`src/rtl/latch_sampler_pkg.sv`:
```
// Shared types and default constants for the latch_sampler block.
package latch_sampler_pkg;

  localparam int DEF_WIDTH         = 8;
  localparam int DEF_SYNC_STAGES   = 2;
  localparam int DEF_SETTLE_CYCLES = 2;

  // Sampler FSM: wait for an open phase, wait for close, let the latch
  // output settle, then take one sample.
  typedef enum logic [1:0] {
    IDLE    = 2'd0,
    OPEN    = 2'd1,
    SETTLE  = 2'd2,
    CAPTURE = 2'd3
  } state_e;

endpackage

```
`src/rtl/latch_sampler_if.sv`:
```
// Bundle of the upstream latch signals and the downstream valid/ready port.
// master = sampler side, slave = latch/consumer side.
interface latch_sampler_if
  import latch_sampler_pkg::*;
#(
  parameter int WIDTH = DEF_WIDTH
);

  logic             lat_en;
  logic [WIDTH-1:0] lat_q;
  logic [WIDTH-1:0] out_data;
  logic             out_valid;
  logic             out_ready;
  logic             overrun;
  logic             ovr_clr;

  modport master (
    input  lat_en,
    input  lat_q,
    input  out_ready,
    input  ovr_clr,
    output out_data,
    output out_valid,
    output overrun
  );

  modport slave (
    output lat_en,
    output lat_q,
    output out_ready,
    output ovr_clr,
    input  out_data,
    input  out_valid,
    input  overrun
  );

endinterface

```
`src/rtl/sync_ff.sv`:
```
// Multi-flop single-bit synchronizer, async active-high reset to 0.
module sync_ff
  import latch_sampler_pkg::*;
#(
  parameter int STAGES = DEF_SYNC_STAGES
) (
  input  logic clk,
  input  logic rst,
  input  logic d_i,
  output logic q_o
);

  logic [STAGES-1:0] sync_q;

  // Shift the asynchronous input through the flop chain.
  always_ff @(posedge clk or posedge rst) begin
    if (rst) begin
      sync_q <= '0;
    end else begin
      sync_q <= {sync_q[STAGES-2:0], d_i};
    end
  end

  assign q_o = sync_q[STAGES-1];

endmodule

```
`src/rtl/latch_sampler.sv`:
```
// latch_sampler: brings the value held by a level-sensitive latch into the
// clk domain once the latch has closed and stayed closed long enough.
// Optional build macro LATCH_SAMPLER_STABLE_CHECK_EN: also require lat_q to
// read identically on consecutive SETTLE cycles before capturing.
module latch_sampler
  import latch_sampler_pkg::*;
#(
  parameter int WIDTH         = DEF_WIDTH,
  parameter int SYNC_STAGES   = DEF_SYNC_STAGES,
  parameter int SETTLE_CYCLES = DEF_SETTLE_CYCLES
) (
  input  logic clk,
  input  logic rst,
  latch_sampler_if.master bus
);

  localparam int               CNT_W    = $clog2(SETTLE_CYCLES + 1);
  localparam logic [CNT_W-1:0] CNT_LAST = CNT_W'(SETTLE_CYCLES - 1);
  localparam logic [CNT_W-1:0] CNT_ONE  = CNT_W'(1);

  logic             en_s;
  logic             en_d_q;
  logic             fall;

  state_e           state_q, state_d;
  logic [CNT_W-1:0] cnt_q, cnt_d;
  logic             cap;
  logic [WIDTH-1:0] cap_src;

  logic [WIDTH-1:0] data_q, data_d;
  logic             valid_q, valid_d;
  logic             ovr_q, ovr_d;

  sync_ff #(
    .STAGES (SYNC_STAGES)
  ) u_sync (
    .clk (clk),
    .rst (rst),
    .d_i (bus.lat_en),
    .q_o (en_s)
  );

  // One-cycle delay of the synchronized enable for close detection.
  always_ff @(posedge clk or posedge rst) begin
    if (rst) begin
      en_d_q <= 1'b0;
    end else begin
      en_d_q <= en_s;
    end
  end

  assign fall = en_d_q & ~en_s;

`ifdef LATCH_SAMPLER_STABLE_CHECK_EN
  logic [WIDTH-1:0] samp_q, samp_d;

  // Registered copy of lat_q used both for the stability compare and as
  // the captured value.
  always_ff @(posedge clk or posedge rst) begin
    if (rst) begin
      samp_q <= '0;
    end else begin
      samp_q <= samp_d;
    end
  end

  assign cap_src = samp_q;
`else
  assign cap_src = bus.lat_q;
`endif

  // FSM and settle counter registers.
  always_ff @(posedge clk or posedge rst) begin
    if (rst) begin
      state_q <= IDLE;
      cnt_q   <= '0;
    end else begin
      state_q <= state_d;
      cnt_q   <= cnt_d;
    end
  end

  // Next-state logic: open phase must be seen, then a quiet close of
  // SETTLE_CYCLES before the single capture cycle.
  always_comb begin
    state_d = state_q;
    cnt_d   = cnt_q;
    cap     = 1'b0;
`ifdef LATCH_SAMPLER_STABLE_CHECK_EN
    samp_d  = samp_q;
`endif
    case (state_q)
      IDLE: begin
        if (en_s) begin
          state_d = OPEN;
        end
      end
      OPEN: begin
        if (fall) begin
          state_d = SETTLE;
          cnt_d   = '0;
`ifdef LATCH_SAMPLER_STABLE_CHECK_EN
          samp_d  = bus.lat_q;
`endif
        end
      end
      SETTLE: begin
`ifdef LATCH_SAMPLER_STABLE_CHECK_EN
        samp_d = bus.lat_q;
`endif
        if (en_s) begin
          // Latch reopened before the value was trusted: no capture.
          state_d = OPEN;
          cnt_d   = '0;
`ifdef LATCH_SAMPLER_STABLE_CHECK_EN
        end else if (bus.lat_q != samp_q) begin
          // Output still moving: restart the quiet-time count.
          cnt_d = '0;
`endif
        end else if (cnt_q == CNT_LAST) begin
          state_d = CAPTURE;
          cnt_d   = cnt_q + CNT_ONE;
        end else begin
          cnt_d = cnt_q + CNT_ONE;
        end
      end
      CAPTURE: begin
        cap     = 1'b1;
        state_d = IDLE;
      end
      default: begin
        state_d = IDLE;
      end
    endcase
  end

  // Output register next-state: accept a capture if the slot is free or
  // being emptied this cycle, otherwise flag the drop. Set beats clear.
  always_comb begin
    data_d  = data_q;
    valid_d = valid_q;
    ovr_d   = ovr_q;
    if (bus.ovr_clr) begin
      ovr_d = 1'b0;
    end
    if (cap) begin
      if (!valid_q || bus.out_ready) begin
        data_d  = cap_src;
        valid_d = 1'b1;
      end else begin
        ovr_d = 1'b1;
      end
    end else if (valid_q && bus.out_ready) begin
      valid_d = 1'b0;
    end
  end

  // Output word, valid flag and sticky overrun.
  always_ff @(posedge clk or posedge rst) begin
    if (rst) begin
      data_q  <= '0;
      valid_q <= 1'b0;
      ovr_q   <= 1'b0;
    end else begin
      data_q  <= data_d;
      valid_q <= valid_d;
      ovr_q   <= ovr_d;
    end
  end

  assign bus.out_data  = data_q;
  assign bus.out_valid = valid_q;
  assign bus.overrun   = ovr_q;

endmodule

```
`src/flat_wrapper.sv`:
```
// flat-port wrapper written by rule: the top's interface ports become plain ports
module latch_sampler_flat import latch_sampler_pkg::*;
#(
  parameter int WIDTH         = DEF_WIDTH,
  parameter int SYNC_STAGES   = DEF_SYNC_STAGES,
  parameter int SETTLE_CYCLES = DEF_SETTLE_CYCLES
)
  (clk, rst, bus_lat_en, bus_lat_q, bus_out_ready, bus_ovr_clr, bus_out_data, bus_out_valid, bus_overrun);
  latch_sampler_if #(.WIDTH(WIDTH)) bus_i ();
  input  logic clk;
  input  logic rst;
  input wire logic [$bits(bus_i.lat_en)-1:0] bus_lat_en;
  input wire logic [$bits(bus_i.lat_q)-1:0] bus_lat_q;
  input wire logic [$bits(bus_i.out_ready)-1:0] bus_out_ready;
  input wire logic [$bits(bus_i.ovr_clr)-1:0] bus_ovr_clr;
  output wire logic [$bits(bus_i.out_data)-1:0] bus_out_data;
  output wire logic [$bits(bus_i.out_valid)-1:0] bus_out_valid;
  output wire logic [$bits(bus_i.overrun)-1:0] bus_overrun;
  assign bus_i.lat_en = bus_lat_en;
  assign bus_i.lat_q = bus_lat_q;
  assign bus_i.out_ready = bus_out_ready;
  assign bus_i.ovr_clr = bus_ovr_clr;
  assign bus_out_data = bus_i.out_data;
  assign bus_out_valid = bus_i.out_valid;
  assign bus_overrun = bus_i.overrun;
  latch_sampler #(.WIDTH(WIDTH), .SYNC_STAGES(SYNC_STAGES), .SETTLE_CYCLES(SETTLE_CYCLES)) u_core (.clk(clk), .rst(rst), .bus(bus_i));
endmodule
```
`config.mk`:
```
export PLATFORM = asap7
export DESIGN_NAME = latch_sampler_flat
export DESIGN_NICKNAME = d
export VERILOG_FILES = /design/src/rtl/latch_sampler_pkg.sv /design/src/rtl/latch_sampler_if.sv /design/src/rtl/sync_ff.sv /design/src/rtl/latch_sampler.sv /design/src/flat_wrapper.sv
export SDC_FILE = /design/constraint.sdc
export NUM_CORES = 1
export LEC_CHECK = 0
export BUFFER_PORTS_ARGS = -buffer_cell BUFx2_ASAP7_75t_R
export CELL_PAD_IN_SITES_DETAIL_PLACEMENT = 1
export CELL_PAD_IN_SITES_GLOBAL_PLACEMENT = 1
export CORE_MARGIN = 2.5
export CORE_UTILIZATION = 43
export CORNER = TC
export CTS_BUF_LIST = BUFx4_ASAP7_75t_R BUFx8_ASAP7_75t_R
export DETAILED_ROUTE_END_ITERATION = 10
export PLACE_DENSITY_LB_ADDON = 0.1
export SLEW_MARGIN = 40
export SYNTH_ARGS = -nofsm -noshare
export SYNTH_HDL_FRONTEND = slang
export SYNTH_SLANG_ARGS = --single-unit
export TNS_END_PERCENT = 100
```
`constraint.sdc`:
```
# times in ps, capacitances in fF
create_clock -name clk -period 230 [get_ports clk]
set_clock_uncertainty 5 [all_clocks]
set_input_delay 69 -clock clk [delete_from_list [all_inputs] [get_ports clk]]
set_output_delay 69 -clock clk [all_outputs]
set_load 1 [all_outputs]
```
# Yosys cells after proc, flatten, opt, wreduce, memory -nomap -nowiden
# Index checks and enable logic that the tools add are counted.
[classes] n_addsub=1 eq_ne=8 muxes=15 bitwise_logic=2 reduce_logical=10
[ops] op="$mux W2" n=6
[ops] op="$pmux W2 S4" n=1
[ops] op="$mux W1" n=7
[ops] op="$reduce_and A2 Y1" n=3
[ops] op="$eq A2 B1 Y1 const B" n=2
[ops] op="$eq A2 B2 Y1 const B" n=2
[ops] op="$ne A2 B2 Y1 const B" n=2
[ops] op="$pmux W2 S2" n=1
[ops] op="$reduce_bool A2 Y1" n=2
[ops] op="$ne A3 B2 Y1 const B" n=1
[ops] op="$reduce_and A3 Y1" n=1
[ops] op="$add A2 B1 Y2 const B" n=1
[ops] op="$logic_not A2 Y1" n=1
[ops] op="$ne A2 B1 Y1 const B" n=1
[ops] op="$and A1 B1 Y1" n=1
[ops] op="$logic_and A1 B1 Y1" n=1
[ops] op="$logic_not A1 Y1" n=1
[ops] op="$logic_or A1 B1 Y1" n=1
[ops] op="$not A1 Y1" n=1
[totals] ff_bits=17 in_bits=13 elab_cells=43

# Logic depth before layout (Yosys ltp)
# Gate-level depths: netlist of the first run.
[logic_depth] word_depth=4 depth_mapped=4 mapped_depth_nobuf=3

# By module
# Synthesis of the first run repeated with hierarchy kept, for this count alone.
[unflattened] cells_unflattened=76 area_unflattened_um2=11.533
[by_module_without_submodules] module="latch_sampler" instances=1 cells_each=70 area_per_inst_um2=10.512 seq_area_each_um2=5.686
[by_module_without_submodules] module="sync_ff" instances=1 cells_each=6 area_per_inst_um2=1.021 seq_area_each_um2=0.758

# Worst setup path before layout of the first run
# Ideal clock, no wire load.
[synth_timing] path_type="reg2reg" start="register u_core.state_q[1]" end="register u_core.cnt_q[1]" setup_ps=21.0 arrival_ps=174.3 slack_ps=29.7 path_stages_with_launch=4 cell_sequence="DFFASRHQNx1 INVx1 OA31x2 OA222x2"
[synth_via] elab_chain_cells=3 word_cells_on_any_way=6 cone_classes="eq/ne: 3; mux: 1; reduce/logical: 2"
[synth_lines] element="start: declaration" line="latch_sampler.sv:25" rtl="state_e state_q, state_d;"
[synth_lines] element="start signal: assignment" line="latch_sampler.sv:78" rtl="state_q <= state_d;"
[synth_lines] element="$eq A2 B1 Y1 or $eq A2 B2 Y1 (tied branches)" line="latch_sampler.sv:92" rtl="case (state_q)"
[synth_lines] element="$ne A2 B1 Y1 (no source line) or $reduce_bool A2 Y1 (tied branches)"
[synth_lines] element="$reduce_and A2 Y1 (no source line)"
[synth_lines] element="end signal: assignment" line="latch_sampler.sv:79" rtl="cnt_q <= cnt_d;"
[synth_lines] element="end: declaration" line="latch_sampler.sv:26" rtl="logic [CNT_W-1:0] cnt_q, cnt_d;"
# Several ways; a longest one is shown, not always the timed one.
# A chain may end at the register's enable or synchronous reset.

# Final worst setup path of the first run
[layout_timing] start="register u_core.valid_q (netlist: u_core.bus.out_valid)" end="output port bus_out_valid"
[layout_rtl] element="start: declaration" line="latch_sampler.sv:31" rtl="logic valid_q, valid_d;"
[layout_rtl] element="start signal: assignment" line="latch_sampler.sv:166" rtl="valid_q <= valid_d;"
[layout_rtl] element="end: declaration" line="flat_wrapper.sv:17" rtl="output wire logic [$bits(bus_i.out_valid)-1:0] bus_out_valid;"
# No word-level cell between the ends.

==> metrics.txt, run 1 <==
status=finished, final reports clean; sequential element share of the synthesized area=57.0%; CP startpoint kind=register; vias per cell=5.21; Post-Route WL=232 microns; Setup TNS Final=0 ps; Worst-Margin Slew=140 ps; core region area=24.7 sq um; M3 wire len=89 microns; critical path type=reg -> out; Yosys cell types=21; hold slack final=13.4 ps; Final Setup Violations=0; later-pin clock latency in the skew report=50 ps; Final Util=roughly 61%; synthesized area=11.3 sq um; hold endpoint=u_core.u_sync.sync_q[0]; DPL Wire Length=189 microns; Initial DRC Count=8; worst-path cell chain=INVx1 -> BUFx2; total die area=103 sq um; crit-path max cell delay=roughly 65 ps; cell count of the worst hold path=1; pre-CTS setup slack=between 20 and 25 ps; final design instance area without fill=15.0 sq um; DRT Pass-1 Iters=2; std cell rows=18; die span in x=10.1 microns; clk buf depth=2; RSZ-0062 raised after global routing=no; Antenna Nets Post-Route=0; GR Util All Layers=slightly below 3%; share of layout cells above drive strength 1=around two fifths; Ant. Diodes=0; Post-Synthesis Cells=73; first-pass GRT wire length=373 microns; total congestion overflow=0; Max Used Layer=M5; final hold vios=0; Crit. End Element=output pin; Finished Layout Cells=151; FF-to-FF Start=u_core.bus.out_valid; Via Count=slightly below 800; CP max-delay cell=DFFASRHQNx1; M4 wire length=33 microns; Worst Hold Class=in -> reg; Final Power=0.239 mW; post-layout min period=221 ps; CTS Buf Count=3; Die Ht=10.1 microns; reg2reg end=u_core.bus.out_data[1]; Final GP Congestion=between 0.4 and 0.5; Ys Warns=1; Layout Nets=approximately 130; M2 WL=91 microns; Ports=23; register bit count reported by yosys=17; vias in the first global route=739; DRC viols=0; critical path required time=156 ps; post-cts resize count=0; Register-to-Register Path Depth=3; average wire per standard cell=1.54 microns; Synth-to-Final Area Change=32.9%; clock sink count=17; pwr dens=15900 mW/mm^2; fin worst setup slack=8.75 ps; WP data arrival=147 ps; Max-slew headroom=~56%; Mapped Avg Cell Area=0.155 sq um; largest net degree at the start of global routing=18; reg2reg setup slack=about 36 ps; max cap viols=0; f_max=4520 MHz; Port Buf Inserts=22; H-tree levels=1; CTS Hold Bufs=0; pins over their slew limit=0; Hold Path Origin=bus_lat_en; Final period util=roughly 96%; initial core utilization=between 40% and 50%; CTS root buf=BUFx4; DP Area=around 15 sq um; Worst-path clk slew=around 19 ps; Max FO, Critical Path=2; Placed Cells=about 150; Max VDD drop=7.83 mV; Post-CTS Setup Repair Bufs=0; Static Leak=9.34 nW; CTS tree=done
-- layout by cell type (no fill, tap or decap) --
master / netlist / final
OA21x2: 9 / 9
TIEHIx1: 1 / 17
AO21x1: 2 / 2
OA222x2: 1 / 1
AO31x2: 1 / 1
NOR2x1: 2 / 2
OR2x2: 1 / 1
DFFASRHQNx1: 17 / 17
OA211x2: 1 / 1
AND2x2: 1 / 1
NAND2x1: 1 / 1
OR3x1: 9 / 9
AO32x1: 2 / 2
INVx1: 18 / 18
BUFx4: 0 / 4
AOI221x1: 1 / 1
BUFx2: 1 / 22
OA31x2: 1 / 1
NOR2x2: 1 / 1
INVx2: 1 / 1
AOI21x1: 1 / 1
BUFx3: 0 / 2
-- sequential cells by signal, summed over array words and instances (netlist names) --
name                  flops
u_core.cnt_q              2
u_core.u_sync.sync_q      2
u_core.bus.out_data       8
u_core.bus.out_valid      1
u_core.state_q            2
u_core.bus.overrun        1
u_core.en_d_q             1
-- where the power goes --
part / internal [mW] / switching (mW) / total [mW]
combinational: 0.0395 / 0.0351 / 0.0745
sequential: 0.0998 / 0.00747 / 0.107
clock: 0.0312 / 0.0256 / 0.0568
total: 0.171 / 0.0681 / 0.239
-- cell families (layout without fill, tap and decap cells) --
family / count (synthesis) / after routing / share of synthesized area (%)
AO/OA/AOI/OAI: 19 / 19 / 21.1
buffers and inverters: 21 / 47 / 9.41
AND/OR/NAND/NOR: 15 / 15 / 12.1
other: 1 / 17 / 0.387
flip-flops: 17 / 17 / 57.0
-- worst max-delay path, delay by kind of cell (launching register included) --
family / cells / cell delay (ps)
flops: 1 / 65
buf+inv: 2 / 32
-- area by class of cell --
class                           instances  area, sq um
Fill cell                             191         9.64
Sequential cell                        17         6.44
Multi-Input combinational cell         34         3.76
Timing Repair Buffer                   24         1.78
Tap cell                               36         1.05
Inverter                               19        0.846
Tie cell                               17        0.744
Clock buffer                            4        0.408
-- synth_stat cells, drive strengths merged --
cell       instances  area [sq um]
OR2                1        0.0875
OA31               1         0.219
DFFASRHQN         17          6.44
TIEHI              1        0.0437
AO21               2         0.175
AOI221             1         0.204
BUF                2         0.219
OA222              1         0.175
AO31               1         0.233
NOR2               3         0.321
AND2               1        0.0875
OA21               9         0.919
INV               19         0.846
AO32               2         0.233
NAND2              1        0.0875
OR3                9         0.787
OA211              1         0.117
AOI21              1         0.117
-- metal layers --
metal | vias to the layer above | global-route usage, %
M1 | 303 | -
M2 | 428 | 5.70
M3 | 40 | 4.56
M4 | 15 | 2.69
M5 | 0 | 1.74
M6 | 0 | 0
M7 | - | 0
-- how the worst max path moves through the flow --
stage                         startpoint                      to  depth (start not counted)
CTS                 u_core.bus.out_valid           bus_out_valid                          2
floorplan              u_core.state_q[1]         u_core.cnt_q[1]                          3
detailed placement         bus_out_ready  u_core.bus.out_data[1]                          4
finish              u_core.bus.out_valid           bus_out_valid                          2
global route        u_core.bus.out_valid           bus_out_valid                          2
global placement           bus_out_ready  u_core.bus.out_data[1]                          4
No activity file was read; power rests on OpenSTA's default activity.
==> run 2: changes to the inputs <==
--- a/config.mk
+++ b/config.mk
@@ -14,6 +14,7 @@
 export CTS_BUF_LIST = BUFx4_ASAP7_75t_R BUFx8_ASAP7_75t_R
 export DETAILED_ROUTE_END_ITERATION = 10
 export PLACE_DENSITY_LB_ADDON = 0.1
+export SETUP_SLACK_MARGIN = 10.0
 export SLEW_MARGIN = 40
 export SYNTH_ARGS = -nofsm -noshare
 export SYNTH_HDL_FRONTEND = slang
==> metrics.txt, run 2 (synthesis results as in run 1) <==
Ports=23 (unchanged); Net Switching=0.0721 mW (+5.8%); Max-slew headroom=55.6% (-0.60 points); commonest non-fill, non-tap cells in the layout=18 x INVx1, 17 x DFFASRHQNx1, 17 x TIEHIx1; max reg flops=8 (unchanged); critical path required time=156 ps (about the same); die span in x=10.1 microns (unchanged); CP max-delay cell=DFFASRHQNx1; DRT Pass-1 Iters=2 (unchanged); Max FO, Critical Path=2 (unchanged); CP startpoint kind=register; Static Leak=10.2 nW (+9.6%); GR Util All Layers=2.99% (+0.069 points); share of layout cells above drive strength 1=41.7% (+2.5 points); crit-path max cell delay=58 ps (-7 ps); pwr dens=16500 mW/mm^2 (+4.1%); average wire per standard cell=1.60 microns (+3.9%); Gate power share=36.2% (+5.0 points); core region area=24.7 sq um (unchanged); H-tree levels=1 (unchanged); Clk network pwr share=22.1% (-1.7 points); Worst Hold Class=in -> reg; Antenna Nets Post-Route=0 (unchanged); largest net degree at the start of global routing=18 (unchanged); pins over their slew limit=0 (unchanged); CP top delay family=flip-flops; Post-Route WL=249 microns (+7.3%); max cap viols=0 (unchanged); Via Count=822 (+4.6%); Ant. Diodes=0 (unchanged); most common cell after layout, fill and taps aside=INVx1; CTS Buf Count=3 (unchanged); Final GP Congestion=0.469 (unchanged); RSZ-0062 raised after global routing=yes; clk buf depth=2 (unchanged); Initial DRC Count=11 (+3); CTS root buf=BUFx4; Worst-path clk slew=19 ps (about the same); worst-path cell chain=INVx1 -> BUFx3; vias in the first global route=756 (+2.3%); WP data arrival=145 ps (-2 ps); Die Ht=10.1 microns (unchanged); first-pass GRT wire length=383 microns (+2.7%); Crit. End Element=output pin; f_max=4560 MHz (+0.96%); Synth-to-Final Area Change=37.8%; Worst Path Buf+Inv=2 (unchanged); std cell rows=18 (unchanged); DRC viols=0 (unchanged); Final Setup Violations=0 (unchanged); post-layout min period=219 ps (-2.10 ps); internal power=0.185 mW (+8.8%); critical path type=reg -> out; CTS tree=done; later-pin clock latency in the skew report=50 ps (about the same); Max VDD drop=8.35 mV (+6.7%); total die area=103 sq um (unchanged); status=finished, final reports clean; Layout Nets=134 (+3.9%); final hold vios=0 (unchanged); Setup TNS Final=0 ps (unchanged); register share of total power=41.7% (-3.3 points); CTS Hold Bufs=0 (unchanged); Final Power=0.258 mW (+7.9%); clock sink count=17 (unchanged); Port Buf Inserts=22 (unchanged); total congestion overflow=0 (unchanged); Worst-Margin Slew=142 ps (+1.92 ps); initial core utilization=45.9% (unchanged); Final period util=95.3% (-0.92 points); vias per cell=5.27 (+1.2%); switching share of power=28.0% (-0.55 points); DPL Wire Length=189 microns (unchanged)
run 2: layer usage:
layer  wire length (microns)  up-vias  track usage [%]  share of wire (%)
M1                         -      313                -                  -
M2                        89      450             5.63                 36
M3                       105       44             4.92                 42
M4                        36       15             2.69                 14
M5                        18        0             1.74                7.2
M6                         0        0                0                  0
M7                         0        -                0                  0
run 2: final timing paths:
path | start | to | slack (ps) | cells past startpoint
min in group asynchronous | rst | u_core.bus.out_data[1] | 44 | 2
worst max-delay path | u_core.bus.out_data[7] | bus_out_data[7] | 11 | 2
worst min-delay path | bus_lat_en | u_core.u_sync.sync_q[0] | 13 | 1
worst max register to register | u_core.bus.out_valid | u_core.bus.out_data[1] | 22 | 4
worst min register to register | u_core.u_sync.sync_q[0] | u_core.u_sync.sync_q[1] | 42 | 1
max in group asynchronous | rst | u_core.bus.out_data[5] | 149 | 2
run 2: what timing repair did:
action                                  in CTS  in global routing
resized for setup                            0                  8
endpoints found under the setup margin       2                  9
setup buffers                                2                  3
run 2: through the flow:
stage	util (%)	hold slack, ps	instance area (sq um)	std cells	setup slack, ps
6_report	63.2	13.3	15.6	156	10.9
5_1_grt	63.2	11.9	15.6	156	5.54
3_5_place_dp	59.3	42.4	14.6	147	21.2
3_3_place_gp	59.3	41.9	14.6	147	21.9
2_1_floorplan	-	41.6	12.0	89	29.7
4_1_cts	61.6	13.0	15.2	153	10.2
run 2: area by class of cell:
| type | instances | area (sq um) |
|---|---|---|
| inverters | 19 | 0.846 |
| tie cells | 17 | 0.744 |
| repair buffers | 29 | 2.33 |
| flip-flops and latches | 17 | 6.44 |
| well taps | 36 | 1.05 |
| clock buffers | 4 | 0.408 |
| fillers | 189 | 9.08 |
| multi-input cells | 34 | 3.76 |
run 2: power by group through the flow:
stage,clock [mW],combinational [mW],sequential (mW)
after global routing,0.0602,0.0991,0.108
after CTS,0.0582,0.0803,0.107
after global placement,0,0.0759,0.109
after floorplan,0,0.0472,0.110
final,0.0570,0.0932,0.107
after detailed placement,0,0.0760,0.110
run 2: worst register-to-register path, stage delays in order (launching register included):
cell and delay, ps:
DFFASRHQNx1 63, BUFx3 24, NOR2x1 42, NOR2x2 37, OA21x2 34
